**src/rtl/apb_wait_regfile_slave.sv**
```systemverilog
// APB2 completer with a byte register file, programmable access-phase wait states and PSLVERR.
// Optional macro APB_SLV_XFER_CNT_EN turns register DEPTH-1 into a read-only completed-transfer counter.
module apb_wait_regfile_slave #(
    parameter int          DEPTH       = 64,
    parameter int          WAIT_CYCLES = 2,
    parameter logic [7:0]  ID_VALUE    = 8'hA5
) (
    input  logic       PCLK,
    input  logic       PRST,
    input  logic       PSEL,
    input  logic       PENABLE,
    input  logic       PWRITE,
    input  logic [7:0] PADDR,
    input  logic [7:0] PWDATA,
    output logic [7:0] PRDATA,
    output logic       PREADY,
    output logic       PSLVERR
);

    localparam int AW = (DEPTH > 1) ? $clog2(DEPTH) : 1;

    typedef enum logic [1:0] {
        S_IDLE,
        S_WAIT,
        S_DONE
    } state_t;

    state_t     state_q;
    logic [3:0] cnt_q;
    logic [7:0] addr_q;
    logic       write_q;
    logic       err_q;
    logic [7:0] prdata_q;
    logic       pready_q;
    logic       pslverr_q;

    logic [7:0] rd_arr [DEPTH];

    logic       setup_hit;
    logic [7:0] cur_addr;
    logic       cur_write;
    logic       cur_err;
    logic [7:0] rd_data;
    logic       commit;

    // With zero wait states PREADY rises on the setup edge, so the live bus must be decoded.
    always_comb begin
        setup_hit = (state_q == S_IDLE) && PSEL && !PENABLE;
        cur_addr  = setup_hit ? PADDR  : addr_q;
        cur_write = setup_hit ? PWRITE : write_q;
        cur_err   = ({1'b0, cur_addr} >= 9'(DEPTH)) || (cur_write && (cur_addr == 8'd0));
`ifdef APB_SLV_XFER_CNT_EN
        if (cur_write && (cur_addr == 8'(DEPTH - 1))) begin
            cur_err = 1'b1;
        end
`endif
        rd_data   = cur_err ? 8'd0 : rd_arr[cur_addr[AW-1:0]];
        commit    = (state_q == S_DONE) && write_q && !err_q;
    end

    always_ff @(posedge PCLK) begin
        if (PRST) begin
            state_q   <= S_IDLE;
            cnt_q     <= 4'd0;
            addr_q    <= 8'd0;
            write_q   <= 1'b0;
            err_q     <= 1'b0;
            prdata_q  <= 8'd0;
            pready_q  <= 1'b0;
            pslverr_q <= 1'b0;
        end else begin
            case (state_q)
                S_IDLE: begin
                    if (setup_hit) begin
                        addr_q  <= PADDR;
                        write_q <= PWRITE;
                        err_q   <= cur_err;
                        cnt_q   <= 4'(WAIT_CYCLES);
                        if (WAIT_CYCLES == 0) begin
                            state_q   <= S_DONE;
                            pready_q  <= 1'b1;
                            pslverr_q <= cur_err;
                            if (!PWRITE) begin
                                prdata_q <= rd_data;
                            end
                        end else begin
                            state_q <= S_WAIT;
                        end
                    end
                end
                S_WAIT: begin
                    if (!PSEL) begin
                        state_q <= S_IDLE;
                    end else if (PENABLE) begin
                        cnt_q <= cnt_q - 4'd1;
                        if (cnt_q == 4'd1) begin
                            state_q   <= S_DONE;
                            pready_q  <= 1'b1;
                            pslverr_q <= err_q;
                            if (!write_q) begin
                                prdata_q <= rd_data;
                            end
                        end
                    end
                end
                S_DONE: begin
                    state_q   <= S_IDLE;
                    pready_q  <= 1'b0;
                    pslverr_q <= 1'b0;
                end
                default: begin
                    state_q <= S_IDLE;
                end
            endcase
        end
    end

`ifdef APB_SLV_XFER_CNT_EN
    logic [7:0] xfer_cnt_q;
    logic [7:0] xfer_cnt_d;

    // Counted on the completion edge, so a read of the counter sees the pre-transfer value.
    always_comb begin
        xfer_cnt_d = xfer_cnt_q;
        if ((state_q == S_DONE) && !err_q && (xfer_cnt_q != 8'hFF)) begin
            xfer_cnt_d = xfer_cnt_q + 8'd1;
        end
    end

    always_ff @(posedge PCLK) begin
        if (PRST) begin
            xfer_cnt_q <= 8'd0;
        end else begin
            xfer_cnt_q <= xfer_cnt_d;
        end
    end
`endif

    genvar gi;
    generate
        for (gi = 0; gi < DEPTH; gi++) begin : g_reg
            if (gi == 0) begin : g_id
                assign rd_arr[gi] = ID_VALUE;
            end
`ifdef APB_SLV_XFER_CNT_EN
            else if (gi == DEPTH - 1) begin : g_cnt
                assign rd_arr[gi] = xfer_cnt_q;
            end
`endif
            else begin : g_store
                logic [7:0] data_q;
                always_ff @(posedge PCLK) begin
                    if (PRST) begin
                        data_q <= 8'd0;
                    end else if (commit && (addr_q == 8'(gi))) begin
                        data_q <= PWDATA;
                    end
                end
                assign rd_arr[gi] = data_q;
            end
        end
    endgenerate

    assign PRDATA  = prdata_q;
    assign PREADY  = pready_q;
    assign PSLVERR = pslverr_q;

endmodule

```
**config.mk**
```make
export PLATFORM = ihp-sg13g2
export DESIGN_NAME = apb_wait_regfile_slave
export DESIGN_NICKNAME = d
export VERILOG_FILES = /design/src/rtl/apb_wait_regfile_slave.sv
export SDC_FILE = /design/constraint.sdc
export NUM_CORES = 1
export LEC_CHECK = 0
export ABC_CLOCK_PERIOD_IN_PS = 2800
export BUFFER_PORTS_ARGS = -buffer_cell sg13g2_buf_4
export CAP_MARGIN = 40
export CORE_MARGIN = 35
export CORE_UTILIZATION = 33
export CTS_BUF_LIST = sg13g2_buf_4 sg13g2_buf_8
export DETAILED_ROUTE_END_ITERATION = 6
export SLEW_MARGIN = 20
export SYNTH_ARGS = -nofsm -noshare
export SYNTH_HDL_FRONTEND = slang
export SYNTH_SLANG_ARGS = --single-unit
```
**constraint.sdc**
```tcl
create_clock -name PCLK -period 2.8 [get_ports PCLK]
set_input_delay 0 -clock PCLK [delete_from_list [all_inputs] [get_ports PCLK]]
set_output_delay 0 -clock PCLK [all_outputs]
set_load 0.01 [all_outputs]
```
==> flow_summary.html, run 1 <==
<table>
<tr><th>Metric</th><th>Value</th></tr>
<tr><th colspan="2">Outcome</th></tr>
<tr><td>Status</td><td>complete, but fails checks</td></tr>
<tr><td>Violations in the final reports</td><td>fanout limit</td></tr>
<tr><th colspan="2">Power and ir drop</th></tr>
<tr><td>Share of power burned in registers</td><td>65.1%</td></tr>
<tr><td>Comb pwr share</td><td>5.7%</td></tr>
<tr><td>Switching power as a share of total power</td><td>17.1%</td></tr>
<tr><td>Worst voltage drop across the vdd grid</td><td>around 6.5 mV</td></tr>
<tr><td>Internal power</td><td>0.0131 W</td></tr>
<tr><td>Power density over cell area</td><td>272 nW/um2</td></tr>
<tr><td>Leakage power figure</td><td>6350 nW</td></tr>
<tr><td>Sw power</td><td>0.00269 W</td></tr>
<tr><td>Part of the total power dissipated in the clock network</td><td>29.3%</td></tr>
<tr><th colspan="2">Yosys</th></tr>
<tr><td>Count of warnings emitted by yosys</td><td>1</td></tr>
<tr><td>Post-synthesis sequential area ratio</td><td>49.5%</td></tr>
<tr><td>Most used flip-flop cell after synthesis</td><td>sg13g2_dfrbpq_1</td></tr>
<tr><td>Count of unique library cells instantiated by Yosys</td><td>37</td></tr>
<tr><td>Syn Std Cell Area</td><td>between 50000 and 60000 um2</td></tr>
<tr><td>Number of standard cells after synthesis</td><td>3362</td></tr>
<tr><td>Syn avg cell area</td><td>15.6 um2</td></tr>
<tr><td>Number of synthesized register bits</td><td>530</td></tr>
<tr><th colspan="2">Detailed routing</th></tr>
<tr><td>Router iterations before antenna repair</td><td>5</td></tr>
<tr><td>ANT nets after route</td><td>0</td></tr>
<tr><td>Wire length on Metal2</td><td>63300 um</td></tr>
<tr><td>Routed Metal3 length</td><td>approximately 62000 um</td></tr>
<tr><td>Vias per Instance</td><td>6.34</td></tr>
<tr><td>Metal4 wire len</td><td>7530 um</td></tr>
<tr><td>Aggregate routed wire length</td><td>roughly 130000 um</td></tr>
<tr><td>Overall via count from detail_route</td><td>25200</td></tr>
<tr><td>DRC viols</td><td>0</td></tr>
<tr><td>Routed wirelength normalized by instance count</td><td>33.6 um</td></tr>
<tr><td>Number of DRC markers in iteration 0</td><td>1812</td></tr>
<tr><th colspan="2">STA</th></tr>
<tr><td>Fmax achieved</td><td>378 MHz</td></tr>
<tr><td>Number of pins exceeding their max-slew limit in the final report</td><td>0</td></tr>
<tr><td>Sum Neg Setup Slack</td><td>0 ns</td></tr>
<tr><td>Final setup violating endpoints</td><td>0</td></tr>
<tr><td>Headroom to the max-slew limit</td><td>76.0%</td></tr>
<tr><td>Tightest Pin Transition</td><td>0.601 ns</td></tr>
<tr><td>Count of endpoints failing hold in the final timing report</td><td>0</td></tr>
<tr><td>Worst clock skew on the final layout</td><td>0.0170 ns</td></tr>
<tr><td>Post-layout worst setup margin</td><td>around 0.15 ns</td></tr>
<tr><td>Max-fanout violation count</td><td>1</td></tr>
<tr><td>RSZ-0062 raised after global routing</td><td>false</td></tr>
<tr><td>Clock period minus worst slack</td><td>2.65 ns</td></tr>
<tr><td>Period utilisation layout</td><td>around 95%</td></tr>
<tr><th colspan="2">Floorplanning</th></tr>
<tr><td>Die X</td><td>469 um</td></tr>
<tr><td>Area of the placeable core</td><td>between 150000 and 200000 um2</td></tr>
<tr><td>Starting Density</td><td>between 30% and 40%</td></tr>
<tr><td>Die boundary height</td><td>469 um</td></tr>
<tr><td># Taps</td><td>0</td></tr>
<tr><td>Die area</td><td>220000 um2</td></tr>
<tr><td>Ports placed on the boundary</td><td>31</td></tr>
<tr><td>Row cnt</td><td>approximately 100</td></tr>
<tr><th colspan="2">Placed design</th></tr>
<tr><td>Quantity of I/O buffers inserted on ports</td><td>30</td></tr>
<tr><td>Final weighted congestion in routability-driven placement</td><td>0.528</td></tr>
<tr><td>Place WS</td><td>between 0.3 and 0.4 ns</td></tr>
<tr><td>Detailed placer's ending HPWL</td><td>around 100000 um</td></tr>
<tr><td>Post-detailed-placement cell area</td><td>55300 um2</td></tr>
<tr><td>Number of cells after detailed placement</td><td>3863</td></tr>
<tr><th colspan="2">Finish</th></tr>
<tr><td>Share of final-layout standard cells stronger than drive strength 1</td><td>4.17%</td></tr>
<tr><td>Syn-to-layout area delta</td><td>10.4%</td></tr>
<tr><td>Antenna fix cells</td><td>0</td></tr>
<tr><td>Top library cells by usage in the layout, fill and taps aside</td><td>1091 x sg13g2_nand2_1, 560 x sg13g2_a21oi_1, 530 x sg13g2_dfrbpq_1, 530 x sg13g2_tiehi, 316 x sg13g2_buf_1</td></tr>
<tr><td>Most common cell after layout, fill and taps aside</td><td>sg13g2_nand2_1</td></tr>
<tr><td>Final cell count without fillers</td><td>~4000</td></tr>
<tr><td>Number of nets in the finished design</td><td>3989</td></tr>
<tr><td>Final core utilization</td><td>a little under two fifths</td></tr>
<tr><td>Post-route cell area</td><td>roughly 58000 um2</td></tr>
<tr><th colspan="2">Clock tree</th></tr>
<tr><td>Maximum level of the CTS H-tree</td><td>4</td></tr>
<tr><td>Cell at the root of the clock tree</td><td>sg13g2_buf_8</td></tr>
<tr><td>Buffer depth of the longest clock path</td><td>3</td></tr>
<tr><td>Hold buffer count at CTS</td><td>19</td></tr>
<tr><td>Clock latency on the worst-skew pair</td><td>0.39 ns</td></tr>
<tr><td>Total of cells resized after clock tree synthesis</td><td>0</td></tr>
<tr><td>Register clock-pin slew on the reported worst setup and hold paths</td><td>~0.040 ns</td></tr>
<tr><td>Number of buffers created by CTS</td><td>84</td></tr>
<tr><td>Clock tree from TritonCTS</td><td>done</td></tr>
<tr><td>Clock sinks</td><td>530</td></tr>
<tr><td>Total setup buffers inserted after CTS</td><td>0</td></tr>
<tr><th colspan="2">Global routing</th></tr>
<tr><td>Maximum number of pins on one net before global-route repair</td><td>17</td></tr>
<tr><td>Number of global-route vias before repair</td><td>24800</td></tr>
<tr><td>Total global-route track usage</td><td>7.69%</td></tr>
<tr><td>Number of antenna violations at the first check in global routing</td><td>0</td></tr>
<tr><td>Total gr overflow</td><td>0</td></tr>
<tr><td>Global-route wire length before repair</td><td>195000 um</td></tr>
<tr><th colspan="2">Worst setup path</th></tr>
<tr><td>Endpoint arrival time on the critical path</td><td>2.92 ns</td></tr>
<tr><td>Type of origin of the critical path</td><td>flop</td></tr>
<tr><td>Critical path capture point type</td><td>flop</td></tr>
<tr><td>Critical path class</td><td>reg2reg</td></tr>
<tr><td>Critical-path maximum fanout</td><td>8</td></tr>
<tr><td>Data required time at the worst endpoint</td><td>~3.1 ns</td></tr>
<tr><th colspan="2">Job</th></tr>
<tr><td>Max-capacitance violation count</td><td>0</td></tr>
<tr><th colspan="2">Min path</th></tr>
<tr><td>Kind of path behind the tightest hold check</td><td>in2reg</td></tr>
</table>
-- final timing paths --
check	startpoint	endpoint	slack [ns]	depth (start not counted)
setup / recovery	state_q[1]	PRDATA[4]	0.15	11
hold / removal	PADDR[4]	addr_q[4]	0.13	4
setup reg to reg	state_q[1]	PRDATA[4]	0.15	11
hold reg to reg	g_reg[17].g_store.data_q[7]	g_reg[17].g_store.data_q[7]	0.30	2
-- state kept, by name (all words and copies together) (netlist names) --
name / flops
addr_q: 8
g.g_store.data_q: 504
PRDATA: 8
err_q: 1
PREADY: 1
PSLVERR: 1
cnt_q: 4
write_q: 1
state_q: 2
-- worst max-delay path: stages, from the launching register on --
cell and delay [ns]:
sg13g2_dfrbpq_1 0.20, sg13g2_nor2b_1 0.28, sg13g2_buf_1 0.24, sg13g2_nand3_1 0.29, sg13g2_nand2_1 0.26, sg13g2_buf_2 0.24, sg13g2_buf_1 0.30, sg13g2_a21oi_1 0.16
sg13g2_o21ai_1 0.11, sg13g2_nand3_1 0.11, sg13g2_a221oi_1 0.21, sg13g2_or3_1 0.13
-- metrics by stage --
| stage | power [W] | hold WS [ns] |
|---|---|---|
| floorplan | 0.0110 | 0.106 |
| global placement | 0.0112 | 0.176 |
| detailed placement | 0.0112 | 0.174 |
| CTS | 0.0157 | 0.0621 |
| global route | 0.0161 | 0.0408 |
| finish | 0.0158 | 0.129 |
-- power by group through the flow --
| stage | clock network (W) | logic (W) | registers, W |
|---|---|---|---|
| floorplan | 0 | 0.000628 | 0.0104 |
| global placement | 0 | 0.000838 | 0.0104 |
| detailed placement | 0 | 0.000842 | 0.0104 |
| CTS | 0.00462 | 0.000860 | 0.0103 |
| global route | 0.00490 | 0.000956 | 0.0102 |
| finish | 0.00462 | 0.000891 | 0.0103 |
-- metal layers --
metal	share of wire [%]	vias to the layer above	track usage (%)
Metal3	47	900	12.9
Metal1	-	12400	-
Metal5	0.46	-	0.0899
Metal2	47	11900	17.8
Metal4	5.6	30	0.466
-- area by class of cell --
cell class                      count  area [um2]
Sequential cell                   530       26000
Multi-Input combinational cell   2394       22300
Tie cell                          530        3850
Timing Repair Buffer              390        3290
Fill cell                       10000       98700
Clock inverter                      2        16.3
Clock buffer                       97        2290
Inverter                           38         207
-- synthesized netlist by cell type, types with 2 or more instances --
| library cell | n | area share, % |
|---|---|---|
| sg13g2_and4_1 | 11 | 0.30 |
| sg13g2_mux2_1 | 100 | 3.5 |
| sg13g2_nand2_1 | 1091 | 15 |
| sg13g2_nand2b_1 | 38 | 0.66 |
| sg13g2_a22oi_1 | 61 | 1.3 |
| sg13g2_buf_16 | 4 | 0.35 |
| sg13g2_buf_1 | 202 | 2.8 |
| sg13g2_a21oi_1 | 560 | 9.7 |
| sg13g2_buf_8 | 28 | 1.3 |
| sg13g2_nor2_1 | 92 | 1.3 |
| sg13g2_nand3_1 | 56 | 0.97 |
| sg13g2_nor2_2 | 4 | 0.083 |
| sg13g2_nand2_2 | 6 | 0.12 |
| sg13g2_or4_1 | 2 | 0.055 |
| sg13g2_buf_4 | 32 | 0.89 |
| sg13g2_mux4_1 | 31 | 2.3 |
| sg13g2_or3_1 | 5 | 0.12 |
| sg13g2_buf_2 | 133 | 2.3 |
| sg13g2_nand4_1 | 26 | 0.54 |
| sg13g2_o21ai_1 | 68 | 1.2 |
| sg13g2_nor3_1 | 10 | 0.17 |
| sg13g2_or2_1 | 50 | 0.86 |
| sg13g2_and2_1 | 20 | 0.35 |
| sg13g2_nor4_1 | 6 | 0.12 |
| sg13g2_nor2b_1 | 13 | 0.22 |
| sg13g2_inv_1 | 38 | 0.39 |
| sg13g2_nand3b_1 | 24 | 0.58 |
| sg13g2_dfrbpq_1 | 530 | 49 |
| sg13g2_a221oi_1 | 62 | 1.7 |
| sg13g2_and3_1 | 20 | 0.48 |
| sg13g2_xnor2_1 | 2 | 0.055 |
| sg13g2_a21o_1 | 32 | 0.77 |
-- cells by family (layout without fill, tap and decap cells) --
kind of cell    count (synthesis)  after routing  synth area share [%]
other cells                     1            530                0.0138
mux                           131            131                  5.71
xor+xnor                        3              3                0.0830
simple gates                 1477           1477                  22.1
buf+inv                       437            527                  7.98
compound gates                783            783                  14.6
flops                         530            530                  49.5
Power figures use the tool's default switching activity.
==> run 2: changes to the inputs <==
RECOVER_POWER = 50   (was not set)
==> run 2 against run 1 <==
  * The run still ends with fanout limit unresolved
  * Clock skew decreased by 0.0013 ns
  * Largest power group unchanged
  * Hold slack worse by 0.0082 ns
  * Global-route usage did not move
  * First-iteration DRC count fell by 3.0%
  * Setup slack lost 0.021 ns
  * Fmax fell by 0.79%
  * Via count grew 0.12%
  * Register-to-register slack lost 0.02 ns
==> flow_summary.html, run 2 (same netlist as run 1, synthesis figures left out) <==
<table>
<tr><th>Metric</th><th>Value</th></tr>
<tr><th colspan="2">Global routing</th></tr>
<tr><td>Number of antenna violations at the first check in global routing</td><td>0</td></tr>
<tr><td>Maximum number of pins on one net before global-route repair</td><td>17</td></tr>
<tr><td>Total gr overflow</td><td>0</td></tr>
<tr><td>Global-route wire length before repair</td><td>195000 um</td></tr>
<tr><td>Number of global-route vias before repair</td><td>24800</td></tr>
<tr><td>Total global-route track usage</td><td>7.69%</td></tr>
<tr><th colspan="2">STA</th></tr>
<tr><td>Count of endpoints failing hold in the final timing report</td><td>0</td></tr>
<tr><td>Worst hold slack</td><td>between 0.1 and 0.15 ns</td></tr>
<tr><td>Worst clock skew on the final layout</td><td>roughly 0.016 ns</td></tr>
<tr><td>Clock period minus worst slack</td><td>2.67 ns</td></tr>
<tr><td>Sum Neg Setup Slack</td><td>0 ns</td></tr>
<tr><td>Period utilisation layout</td><td>between 90% and 100%</td></tr>
<tr><td>Max-fanout violation count</td><td>1</td></tr>
<tr><td>Headroom to the max-slew limit</td><td>74.5%</td></tr>
<tr><td>Final setup violating endpoints</td><td>0</td></tr>
<tr><td>Tightest Pin Transition</td><td>approximately 0.64 ns</td></tr>
<tr><td>Number of pins exceeding their max-slew limit in the final report</td><td>0</td></tr>
<tr><td>RSZ-0062 raised after global routing</td><td>false</td></tr>
<tr><td>Fmax achieved</td><td>375 MHz</td></tr>
<tr><th colspan="2">Floorplanning</th></tr>
<tr><td>Die X</td><td>~470 um</td></tr>
<tr><td>Die area</td><td>220000 um2</td></tr>
<tr><td>Area of the placeable core</td><td>about 160000 um2</td></tr>
<tr><td>Starting Density</td><td>33.5%</td></tr>
<tr><td># Taps</td><td>0</td></tr>
<tr><td>Die boundary height</td><td>469 um</td></tr>
<tr><td>Row cnt</td><td>104</td></tr>
<tr><td>Ports placed on the boundary</td><td>31</td></tr>
<tr><th colspan="2">Worst setup path</th></tr>
<tr><td>Cell type with the highest occurrence count on the critical path</td><td>sg13g2_o21ai_1</td></tr>
<tr><td>Critical path capture point type</td><td>flop</td></tr>
<tr><td>Critical path class</td><td>reg2reg</td></tr>
<tr><td>Critical Path Max Stage Delay</td><td>around 0.41 ns</td></tr>
<tr><td>Cell-by-cell listing of the critical path</td><td>nand2b_1, buf_1, nor2_1, o21ai_1, buf_2, buf_1, o21ai_1, nand4_1, and4_1, a221oi_1, o21ai_1</td></tr>
<tr><td>Data required time at the worst endpoint</td><td>3.06 ns</td></tr>
<tr><td>Critical-path maximum fanout</td><td>8</td></tr>
<tr><td>Crit path depth</td><td>11</td></tr>
<tr><td>Slowest stage cell on the critical path</td><td>sg13g2_o21ai_1</td></tr>
<tr><td>Type of origin of the critical path</td><td>flop</td></tr>
<tr><td>Endpoint arrival time on the critical path</td><td>2.93 ns</td></tr>
<tr><td>Reg2reg path depth</td><td>11</td></tr>
<tr><td>Buf/Inv on CP</td><td>3</td></tr>
<tr><td>Family with the most delay on the worst path</td><td>simple AND/OR/NAND/NOR gates</td></tr>
<tr><th colspan="2">Clock tree</th></tr>
<tr><td>Clock latency on the worst-skew pair</td><td>0.39 ns</td></tr>
<tr><td>Total of cells resized after clock tree synthesis</td><td>0</td></tr>
<tr><td>Total setup buffers inserted after CTS</td><td>0</td></tr>
<tr><td>Clock tree from TritonCTS</td><td>done</td></tr>
<tr><td>Number of buffers created by CTS</td><td>84</td></tr>
<tr><td>Buffer depth of the longest clock path</td><td>3</td></tr>
<tr><td>Hold buffer count at CTS</td><td>19</td></tr>
<tr><td>Maximum level of the CTS H-tree</td><td>4</td></tr>
<tr><td>Register clock-pin slew on the reported worst setup and hold paths</td><td>0.04 ns</td></tr>
<tr><td>Cell at the root of the clock tree</td><td>sg13g2_buf_8</td></tr>
<tr><td>Clock sinks</td><td>530</td></tr>
<tr><th colspan="2">Min path</th></tr>
<tr><td>Kind of path behind the tightest hold check</td><td>in2reg</td></tr>
<tr><td>Worst hold stages</td><td>4</td></tr>
<tr><th colspan="2">Outcome</th></tr>
<tr><td>Violations in the final reports</td><td>fanout limit</td></tr>
<tr><td>Status</td><td>complete, but fails checks</td></tr>
<tr><th colspan="2">Detailed routing</th></tr>
<tr><td>Routed Metal3 length</td><td>62100 um</td></tr>
<tr><td>ANT nets after route</td><td>0</td></tr>
<tr><td>Routed wirelength normalized by instance count</td><td>33.6 um</td></tr>
<tr><td>Overall via count from detail_route</td><td>between 20000 and 30000</td></tr>
<tr><td>Metal4 wire len</td><td>7930 um</td></tr>
<tr><td>Number of DRC markers in iteration 0</td><td>1758</td></tr>
<tr><td>Wire length on Metal2</td><td>63000 um</td></tr>
<tr><td>Vias per Instance</td><td>6.35</td></tr>
<tr><td>Aggregate routed wire length</td><td>between 100000 and 150000 um</td></tr>
<tr><td>DRC viols</td><td>0</td></tr>
<tr><td>Router iterations before antenna repair</td><td>5</td></tr>
<tr><th colspan="2">Finish</th></tr>
<tr><td>Top library cells by usage in the layout, fill and taps aside</td><td>1095 x sg13g2_nand2_1, 560 x sg13g2_a21oi_1, 530 x sg13g2_dfrbpq_1, 530 x sg13g2_tiehi, 328 x sg13g2_buf_1</td></tr>
<tr><td>Number of nets in the finished design</td><td>3989</td></tr>
<tr><td>Antenna fix cells</td><td>0</td></tr>
<tr><td>Share of final-layout standard cells stronger than drive strength 1</td><td>3.69%</td></tr>
<tr><td>Syn-to-layout area delta</td><td>10.2%</td></tr>
<tr><td>Most common cell after layout, fill and taps aside</td><td>sg13g2_nand2_1</td></tr>
<tr><td>Largest register FFs</td><td>504</td></tr>
<tr><td>Most flops, register</td><td>g.g_store.data_q</td></tr>
<tr><th colspan="2">Power and ir drop</th></tr>
<tr><td>Leakage power figure</td><td>6350 nW</td></tr>
<tr><td>Power density over cell area</td><td>273 nW/um2</td></tr>
<tr><td>Worst voltage drop across the vdd grid</td><td>6.50 mV</td></tr>
<tr><td>Overall power after layout</td><td>0.0158 W</td></tr>
<tr><th colspan="2">Placed design</th></tr>
<tr><td>Final weighted congestion in routability-driven placement</td><td>~0.53</td></tr>
<tr><td>Detailed placer's ending HPWL</td><td>slightly above 100000 um</td></tr>
<tr><td>Quantity of I/O buffers inserted on ports</td><td>30</td></tr>
<tr><th colspan="2">Job</th></tr>
<tr><td>Max-capacitance violation count</td><td>0</td></tr>
</table>
-- run 2: worst paths after layout --
path                               start                          end  slack, ns
max                           state_q[1]                    PRDATA[5]       0.13
min                             PADDR[4]                    addr_q[4]       0.12
max reg2reg                   state_q[1]                    PRDATA[5]       0.13
min reg2reg  g_reg[34].g_store.data_q[6]  g_reg[34].g_store.data_q[6]       0.30
-- run 2: routing by layer --
metal / vias to the layer above / track usage [%] / part of all wire, %
Metal1: 12400 / - / -
Metal2: 11900 / 17.8 / 47
Metal3: 971 / 12.9 / 46
Metal4: 40 / 0.466 / 5.9
Metal5: - / 0.0899 / 0.47
-- run 2: power breakdown --
group / total [W] / switching, W / internal, W
clock network: 0.00461 / 0.00206 / 0.00255
registers: 0.0103 / 0.00000926 / 0.0102
logic: 0.000887 / 0.000616 / 0.000271
total: 0.0158 / 0.00269 / 0.0131
-- run 2: tightest hold or removal path: cells and delay by family --
family | cells | cell delay [ns]
simple gates | 3 | 0.40
buf+inv | 1 | 0.07
-- run 2: layout make-up --
| cell class | count | area (um2) |
|---|---|---|
| fill | 10000 | 98800 |
| sequential | 530 | 26000 |
| multi-input combinational | 2394 | 22300 |
| tie | 530 | 3850 |
| timing repair buffer | 390 | 3220 |
| clock buffer | 97 | 2290 |
| inverter | 38 | 207 |
| clock inverter | 2 | 16.3 |
-- run 2: stage by stage --
stage	utilization [%]	area, um2	worst slack [ns]	instances
2_1_floorplan	-	56300	1.20	3891
4_1_cts	37.0	57900	0.288	3981
5_1_grt	36.9	57800	0.0592	3981
3_5_place_dp	35.3	55300	0.314	3863
6_report	36.9	57800	0.131	3981
3_3_place_gp	35.3	55300	0.366	3863
